File: config.mk
export PLATFORM = asap7
export DESIGN_NAME = time_uart_reporter
export DESIGN_NICKNAME = d
export VERILOG_FILES = /design/src/rtl/time_uart_reporter.sv
export SDC_FILE = /design/constraint.sdc
export NUM_CORES = 1
export LEC_CHECK = 0
export BUFFER_PORTS_ARGS = -buffer_cell BUFx2_ASAP7_75t_R
export CAP_MARGIN = 0
export CORE_MARGIN = 1
export CORE_UTILIZATION = 50
export CORNER = TC
export DETAILED_ROUTE_END_ITERATION = 6
export GPL_ROUTABILITY_DRIVEN = 0
export PLACE_DENSITY = 0.74
export SLEW_MARGIN = 10
export SYNTH_ARGS = -nofsm -noshare
export SYNTH_HDL_FRONTEND = slang
export SYNTH_SLANG_ARGS = --single-unit
File: constraint.sdc
# times in ps, capacitances in fF
create_clock -name clock -period 280 [get_ports clock]
set_input_delay 28 -clock clock [delete_from_list [all_inputs] [get_ports clock]]
set_output_delay 28 -clock clock [all_outputs]
set_load 10 [all_outputs]
File: src/rtl/time_uart_reporter.sv
// Time-of-day reporter: snapshots hours/minutes and streams "HH:MM[\r\n]" as ASCII
// into a byte-wide UART transmitter using its start/ready handshake.
module time_uart_reporter #(
    parameter bit          AutoReport = 1'b1,
    parameter bit          AppendCrLf = 1'b1,
    parameter logic [7:0]  Separator  = 8'h3A,
    parameter int unsigned AckTimeout = 16
) (
    input  logic       clock,
    input  logic       reset,
    input  logic [5:0] minutes,
    input  logic [5:0] hours,
    input  logic       reportRequest,
    input  logic       uartReady,
    output logic       startTransmission,
    output logic [7:0] dataBits,
    output logic       busy,
    output logic       messageDone,
    output logic       error
);

    localparam logic [2:0] StIdle      = 3'd0;
    localparam logic [2:0] StLoad      = 3'd1;
    localparam logic [2:0] StWaitReady = 3'd2;
    localparam logic [2:0] StWaitAck   = 3'd3;
    localparam logic [2:0] StWaitDone  = 3'd4;

    localparam logic [2:0]  LastIndex = AppendCrLf ? 3'd6 : 3'd4;
    localparam int unsigned CntW      = (AckTimeout > 1) ? $clog2(AckTimeout) : 1;
    localparam logic [CntW-1:0] CntMax = CntW'(AckTimeout - 1);

    logic [2:0]      state_q, state_d;
    logic [2:0]      idx_q, idx_d;
    logic            pending_q, pending_d;
    logic [5:0]      prev_min_q;
    logic [CntW-1:0] cnt_q, cnt_d;
    logic [15:0]     hours_ascii_q, hours_ascii_d;
    logic [15:0]     min_ascii_q, min_ascii_d;
    logic            start_q, start_d;
    logic [7:0]      data_q, data_d;
    logic            done_q, done_d;
    logic            error_q, error_d;
    logic            trig;
    logic [7:0]      cur_byte;

    // Binary 0..63 to two ASCII digits; tens saturates naturally at 6.
    function automatic logic [15:0] to_ascii(input logic [5:0] value);
        logic [3:0] tens;
        logic [5:0] rem;
        tens = 4'd0;
        rem  = value;
        for (int i = 0; i < 6; i++) begin
            if (rem >= 6'd10) begin
                rem  = rem - 6'd10;
                tens = tens + 4'd1;
            end
        end
        return {8'h30 + {4'h0, tens}, 8'h30 + {2'b00, rem}};
    endfunction

    assign trig = reportRequest | (AutoReport & (minutes != prev_min_q));

    always_comb begin
        cur_byte = 8'h0A;
        case (idx_q)
            3'd0:    cur_byte = hours_ascii_q[15:8];
            3'd1:    cur_byte = hours_ascii_q[7:0];
            3'd2:    cur_byte = Separator;
            3'd3:    cur_byte = min_ascii_q[15:8];
            3'd4:    cur_byte = min_ascii_q[7:0];
            3'd5:    cur_byte = 8'h0D;
            default: cur_byte = 8'h0A;
        endcase
    end

    always_comb begin
        state_d       = state_q;
        idx_d         = idx_q;
        pending_d     = pending_q | (trig & (state_q != StIdle));
        cnt_d         = cnt_q;
        hours_ascii_d = hours_ascii_q;
        min_ascii_d   = min_ascii_q;
        start_d       = 1'b0;
        data_d        = data_q;
        done_d        = 1'b0;
        error_d       = 1'b0;
        unique case (state_q)
            StIdle: begin
                if (trig || pending_q) begin
                    state_d   = StLoad;
                    pending_d = 1'b0;
                end
            end
            StLoad: begin
                hours_ascii_d = to_ascii(hours);
                min_ascii_d   = to_ascii(minutes);
                state_d       = StWaitReady;
            end
            StWaitReady: begin
                if (uartReady) begin
                    data_d  = cur_byte;
                    start_d = 1'b1;
                    cnt_d   = '0;
                    state_d = StWaitAck;
                end
            end
            StWaitAck: begin
                if (!uartReady) begin
                    state_d = StWaitDone;
                end else if (cnt_q == CntMax) begin
                    // Transmitter never took the byte: abandon the message.
                    error_d = 1'b1;
                    idx_d   = 3'd0;
                    state_d = StIdle;
                end else begin
                    cnt_d = cnt_q + CntW'(1);
                end
            end
            StWaitDone: begin
                if (uartReady) begin
                    if (idx_q == LastIndex) begin
                        done_d  = 1'b1;
                        idx_d   = 3'd0;
                        state_d = StIdle;
                    end else begin
                        idx_d   = idx_q + 3'd1;
                        state_d = StWaitReady;
                    end
                end
            end
            default: state_d = StIdle;
        endcase
    end

    always_ff @(posedge clock) begin
        if (reset) begin
            state_q       <= StIdle;
            idx_q         <= 3'd0;
            pending_q     <= 1'b0;
            prev_min_q    <= minutes;
            cnt_q         <= '0;
            hours_ascii_q <= 16'h0000;
            min_ascii_q   <= 16'h0000;
            start_q       <= 1'b0;
            data_q        <= 8'h00;
            done_q        <= 1'b0;
            error_q       <= 1'b0;
        end else begin
            state_q       <= state_d;
            idx_q         <= idx_d;
            pending_q     <= pending_d;
            prev_min_q    <= minutes;
            cnt_q         <= cnt_d;
            hours_ascii_q <= hours_ascii_d;
            min_ascii_q   <= min_ascii_d;
            start_q       <= start_d;
            data_q        <= data_d;
            done_q        <= done_d;
            error_q       <= error_d;
        end
    end

    assign startTransmission = start_q;
    assign dataBits          = data_q;
    assign busy              = (state_q != StIdle);
    assign messageDone       = done_q;
    assign error             = error_q;

endmodule

==> flow_summary.yaml, run 1 <==
global_routing:
  grt_start_max_net_pins: 21
  gr-total-overflow: 0
  grt_pass1_vias: 2487
  grt_pass1_wl_um: 1040
  track_usage: 0.0688
yosys:
  netlist_area_um2: 36.9
  synth_cells: 298
  synth_top_area_frac: 0.332
  synth.largest_area_cell: "DFFHQNx1"
  avgSynthCellArea_um2: 0.124
  syn_nets: 314
  synthTopCellsByArea: "DFFHQNx1 (33%), OA211x2 (5.1%), AO21x1 (5.0%)"
  synth_warnings: 1
  synth_seq_cells: 42
  ys_seq_area_frac: 0.332
  yosysUniqueCellTypes: 39
detailed_routing:
  wl_m4_um: 40
  vias: 2592
  wl_m2_um: 248
  post_drt_wl_per_cell_um: 1.55
  wirelength_um: 609
  wl_m3_um: 303
  ant_nets: 0
  drt_iter0_drc: 61
  drc: 0
  dr.pass1.iters: 3
  viasPerCell: 6.60
sta:
  hold_violations: 0
  fin_crit_ps: 264
  final_max_slew_viol_count: 0
  relSlewSlack: 0.793
  fmax_mhz: 3780
  final_min_period_over_clock_period: 0.944
  fin_ws_ps: 15.8
  max_slew.worst_pin.slew_ps: 66.3
  grt_setup_unrepaired: "no"
  finClkSkew_ps: 6.06
  tns_ps: 0
  setup_violations: 0
place:
  dpl.hpwl_um: 450
  portBuffers: 26
  place_area_um2: 39.3
  dp_slack_ps: 23.7
power_and_ir_drop:
  power.density_mw_per_mm2: 14000
  vdd_drop_max_uv: 4140
  p_leak_nw: 35.4
setup_path:
  reg2reg_from: "cnt_q[0]$_SDFFE_PP0P_"
  worstSetupStartpoint: "cnt_q[0]$_SDFFE_PP0P_"
  worst_ep_arrival_time_ps: 307
  worstPathCellList: "OR4x1, AND5x2, OR3x1, OR4x1, AOI21x1"
  worst_path_max_delay_cell: "DFFHQNx1"
  timing.critical_path.mode_cell: "OR4x1"
  end_kind: "register"
  worstSetupPathType: "reg2reg"
  cpPeakStageDelay_ps: 71
  required_ps: 322
  critPathMaxFanout: 7
  cp-start-kind: "register"
  worst_r2r_path_depth: 5
cells_and_area:
  diodes: 0
  area.growth.synth_to_final_pct: 12.1
  fin_nets: 346
  final_area_um2: 41.3
  final_common_cell: "BUFx2"
  layout-drive-gt1-share: 0.369
  layout_common_cells: "BUFx2 (44), DFFHQNx1 (40), INVx1 (34)"
clock_tree:
  cts_max_level: 2
  cts_buffers: 5
  insertion_delay_ps: 55
  path_clk_slew_ps: 41
  clockBufferDepth: 2
  tritoncts: "built"
  cts_root_buf: "BUFx2"
  cts.sinks: 42
run:
  maxCapViolations: 0
run_status:
  outcome: "complete, no violations"
min_path:
  hold_path.class: "in2reg"
  hold_start: "minutes[4]"
  min_delay_path_depth: 2
floorplan:
  die_area_um2: 112
  chipHeight_um: 10.6
  core.rowCount: 31
  start_util: 0.516
  core_area_um2: 71.4
  die_w_um: 10.6
  ioPinCount: 28
## synth_stat cells
cell / number
AOI22x1: 1
XNOR2x2: 3
NAND2x1: 21
OA33x2: 1
XNOR2x1: 1
MAJx2: 2
AND2x2: 9
AOI211x1: 5
INVx4: 1
OA21x2: 12
OR2x2: 3
OR4x1: 4
OAI21x1: 5
XOR2x2: 8
INVx1: 34
AO211x2: 1
OA211x2: 16
OA22x2: 1
AND4x1: 8
AND5x1: 1
AO21x1: 21
AOI221x1: 2
AND4x2: 2
BUFx6f: 1
NOR2x1: 12
INVx8: 1
AO32x1: 7
INVx3: 1
BUFx3: 1
TIELOx1: 1
DFFHQNx1: 42
INVx2: 2
BUFx8: 2
AOI21x1: 7
BUFx2: 19
OR3x1: 17
AND3x1: 19
AND5x2: 1
AO221x1: 3
## metal layers
metal  track usage  share of wire  vias to the layer above
M1               -              -                     1097
M2           0.154           0.41                     1389
M3           0.140           0.50                       91
M4          0.0203          0.066                       15
M5          0.0189          0.028                        0
M6               0              0                        0
M7               0              0                        -
## timing repair
action | 4_1_cts | 5_1_grt
setup buffers | 0 | 2
hold buffers | 10 | 2
resized for setup | 1 | 1
hold endpoints to repair | 7 | 2
setup endpoints to repair | 1 | 1
## path summary, 6_finish.rpt
path / to / slack [ps]
worst max-delay path: state_q[0]$_SDFFE_PP0P_ / 16
worst min-delay path: prev_min_q[4]$_DFF_P_ / 6
worst max register to register: state_q[0]$_SDFFE_PP0P_ / 16
worst min register to register: dataBits[5]$_SDFFE_PP0P_ / 51
## registers in the layout, summed over array words and instances (netlist names)
signal,count
hours_ascii_q,8
dataBits,7
min_ascii_q,7
prev_min_q,6
cnt_q,4
idx_q,3
state_q,3
error,1
messageDone,1
pending_q,1
startTransmission,1
## cell families (layout without fill, tap and decap cells)
kind of cell             Yosys count  count (layout)  synth area share
other                              1               1           0.00119
adder cells (fa/ha/maj)            2               2           0.00712
XOR/XNOR                          12              12            0.0526
flip-flops                        42              42             0.332
buffers and inverters             62              95             0.105
AO/OA/AOI/OAI                     82              82             0.259
AND/OR/NAND/NOR                   97              97             0.243
## per-stage QoR
step / cells / total power [mW] / hold slack, ps / utilization
after floorplan: 298 / 0.439 / 17.4 / -
after global placement: 371 / 0.461 / 38.3 / 0.550
after detailed placement: 371 / 0.463 / 37.9 / 0.550
after CTS: 389 / 0.576 / 0.312 / 0.574
after global routing: 393 / 0.596 / 3.74 / 0.579
final: 393 / 0.578 / 5.50 / 0.579
## power breakdown
part / internal, mW / total [mW] / leakage (nW) / switching [mW]
Combinational: 0.0981 / 0.213 / 24.8 / 0.115
Sequential: 0.225 / 0.247 / 9.48 / 0.0226
Clock: 0.0585 / 0.117 / 1.20 / 0.0589
## final cells by class
type	instances	area [um2]
Multi-Input combinational cell	193	20.7
Sequential cell	42	12.3
Tap cell	62	1.81
Clock buffer	7	0.875
Inverter	39	1.91
Tie cell	1	0.0437
Timing Repair Buffer	48	3.65
Fill cell	400	30.1
Clock inverter	1	0.0729
## critical path: cells and delay by family, from the launching register on
family,cells,cell delay [ps]
and+or+nand+nor,4,167
AOI/OAI and AO/OA,1,13
DFF,1,71
(Power assumes the default switching activity.)
==> run 2, diff against run 1 <==
--- a/config.mk
+++ b/config.mk
@@ -13,6 +13,7 @@
 export DETAILED_ROUTE_END_ITERATION = 6
 export GPL_ROUTABILITY_DRIVEN = 0
 export PLACE_DENSITY = 0.74
+export RECOVER_POWER = 100
 export SLEW_MARGIN = 10
 export SYNTH_ARGS = -nofsm -noshare
 export SYNTH_HDL_FRONTEND = slang
==> run 2 against run 1 <==
  * Critical path depth is the same
  * First-iteration DRC count grew 3.3%
  * Clock skew about the same
  * Combinational power about the same
  * Setup slack worse by 0.15 ps
  * Routed wire length rose by 0.16%
  * Sequential share of layout area is 0.063 points higher
  * Critical endpoint unchanged
  * Cell count stayed put
  * Sequential power hardly changed
  * Global-route usage unchanged
==> flow_summary.yaml, run 2 (synthesis results as in run 1) <==
floorplan:
  core.rowCount: 31
  ioPinCount: 28
  chipHeight_um: 10.6
  start_util: 0.516
  die_w_um: 10.6
  die_area_um2: 112
  core_area_um2: 71.4
setup_path:
  critPathMaxFanout: 7
  required_ps: 322
  worst_ep_arrival_time_ps: 307
  end_kind: "register"
  cp-start-kind: "register"
  worstSetupPathType: "reg2reg"
sta:
  grt_setup_unrepaired: "no"
  tns_ps: 0
  finClkSkew_ps: 6.08
  fin_ws_ps: 15.6
  hold_violations: 0
  fin_crit_ps: 264
  final_min_period_over_clock_period: 0.944
  setup_violations: 0
  max_slew.worst_pin.slew_ps: 66.9
  relSlewSlack: 0.791
  final_max_slew_viol_count: 0
  fmax_mhz: 3780
global_routing:
  grt_pass1_wl_um: 1040
  grt_start_max_net_pins: 21
  grt_pass1_vias: 2487
  gr-total-overflow: 0
  track_usage: 0.0688
clock_tree:
  cts_max_level: 2
  clockBufferDepth: 2
  insertion_delay_ps: 55
  tritoncts: "built"
  cts_buffers: 5
  cts_root_buf: "BUFx2"
  path_clk_slew_ps: 41
  cts.sinks: 42
run_status:
  outcome: "complete, no violations"
cells_and_area:
  final_common_cell: "BUFx2"
  nFillCells: 403
  fin_nets: 346
  layout_common_cells: "BUFx2 (47), DFFHQNx1 (40), INVx1 (35)"
  diodes: 0
  largest_reg_flops: 8
  area.growth.synth_to_final_pct: 11.9
  multi_input_area_um2: 20.7
  largest_register: "hours_ascii_q"
  layout-drive-gt1-share: 0.366
  regArea_um2: 12.3
power_and_ir_drop:
  vdd_drop_max_uv: 4140
  power.density_mw_per_mm2: 14000
  p_leak_nw: 35.2
detailed_routing:
  vias: 2586
  post_drt_wl_per_cell_um: 1.55
  dr.pass1.iters: 3
  wirelength_um: 610
  ant_nets: 0
  drc: 0
  drt_iter0_drc: 63
  viasPerCell: 6.58
run:
  maxCapViolations: 0
min_path:
  hold_path.class: "in2reg"
place:
  dp_slack_ps: 23.7
  dpl.hpwl_um: 450
  portBuffers: 26
## run 2: changes by cell type in the layout (fill, tap and decap cells not counted)
| cell | delta |
|---|---|
| INVx1 | +1 |
| INVx4 | -1 |
| BUFx2 | +3 |
| BUFx3 | -3 |
## run 2: critical path, cell delays in order, from the launching register on
cell	delay [ps]
DFFHQNx1	71
OR4x1	49
AND5x2	42
OR3x1	35
OR4x1	40
AOI21x1	13
## run 2: power breakdown
part | switching (mW) | internal [mW]
logic | 0.115 | 0.0968
clock network | 0.0589 | 0.0585
registers | 0.0224 | 0.225
## run 2: through the flow
stage / utilization / cells / hold slack, ps / area (um2) / total power [mW]
floorplan: - / 298 / 17.4 / 36.9 / 0.439
global placement: 0.550 / 371 / 38.3 / 39.3 / 0.461
detailed placement: 0.550 / 371 / 37.9 / 39.3 / 0.463
CTS: 0.574 / 389 / 0.312 / 41.0 / 0.576
global route: 0.577 / 393 / 3.74 / 41.2 / 0.594
finish: 0.577 / 393 / 5.40 / 41.2 / 0.577
## run 2: final cells by class
cell class,instances,share of cell area
clock inverters,1,0.00177
well taps,62,0.0438
tie cells,1,0.00106
clock buffers,7,0.0212
inverters,39,0.0453
multi-input cells,193,0.502
flip-flops and latches,42,0.298
repair buffers,48,0.0873
## run 2: path summary, 6_finish.rpt
kind | from | end | slack [ps] | cells after the start
setup / recovery | cnt_q[0]$_SDFFE_PP0P_ | state_q[0]$_SDFFE_PP0P_ | 16 | 5
hold / removal | minutes[0] | prev_min_q[0]$_DFF_P_ | 5 | 3
setup reg to reg | cnt_q[0]$_SDFFE_PP0P_ | state_q[0]$_SDFFE_PP0P_ | 16 | 5
hold reg to reg | dataBits[5]$_SDFFE_PP0P_ | dataBits[5]$_SDFFE_PP0P_ | 51 | 1
## run 2: metal layers
layer / global-route usage / up-vias / wire length [um]
M7: 0 / - / 0
M6: 0 / 0 / 0
M5: 0.0189 / 0 / 17
M4: 0.0203 / 15 / 39
M3: 0.140 / 86 / 303
M2: 0.154 / 1388 / 249
M1: - / 1097 / -
## run 2: timing repair
action                                 CTS  global route
endpoints found under the hold margin    7             2
resized for setup                        1             1
setup buffers                            0             2
hold buffers                            10             2
setup endpoints to repair                1             1
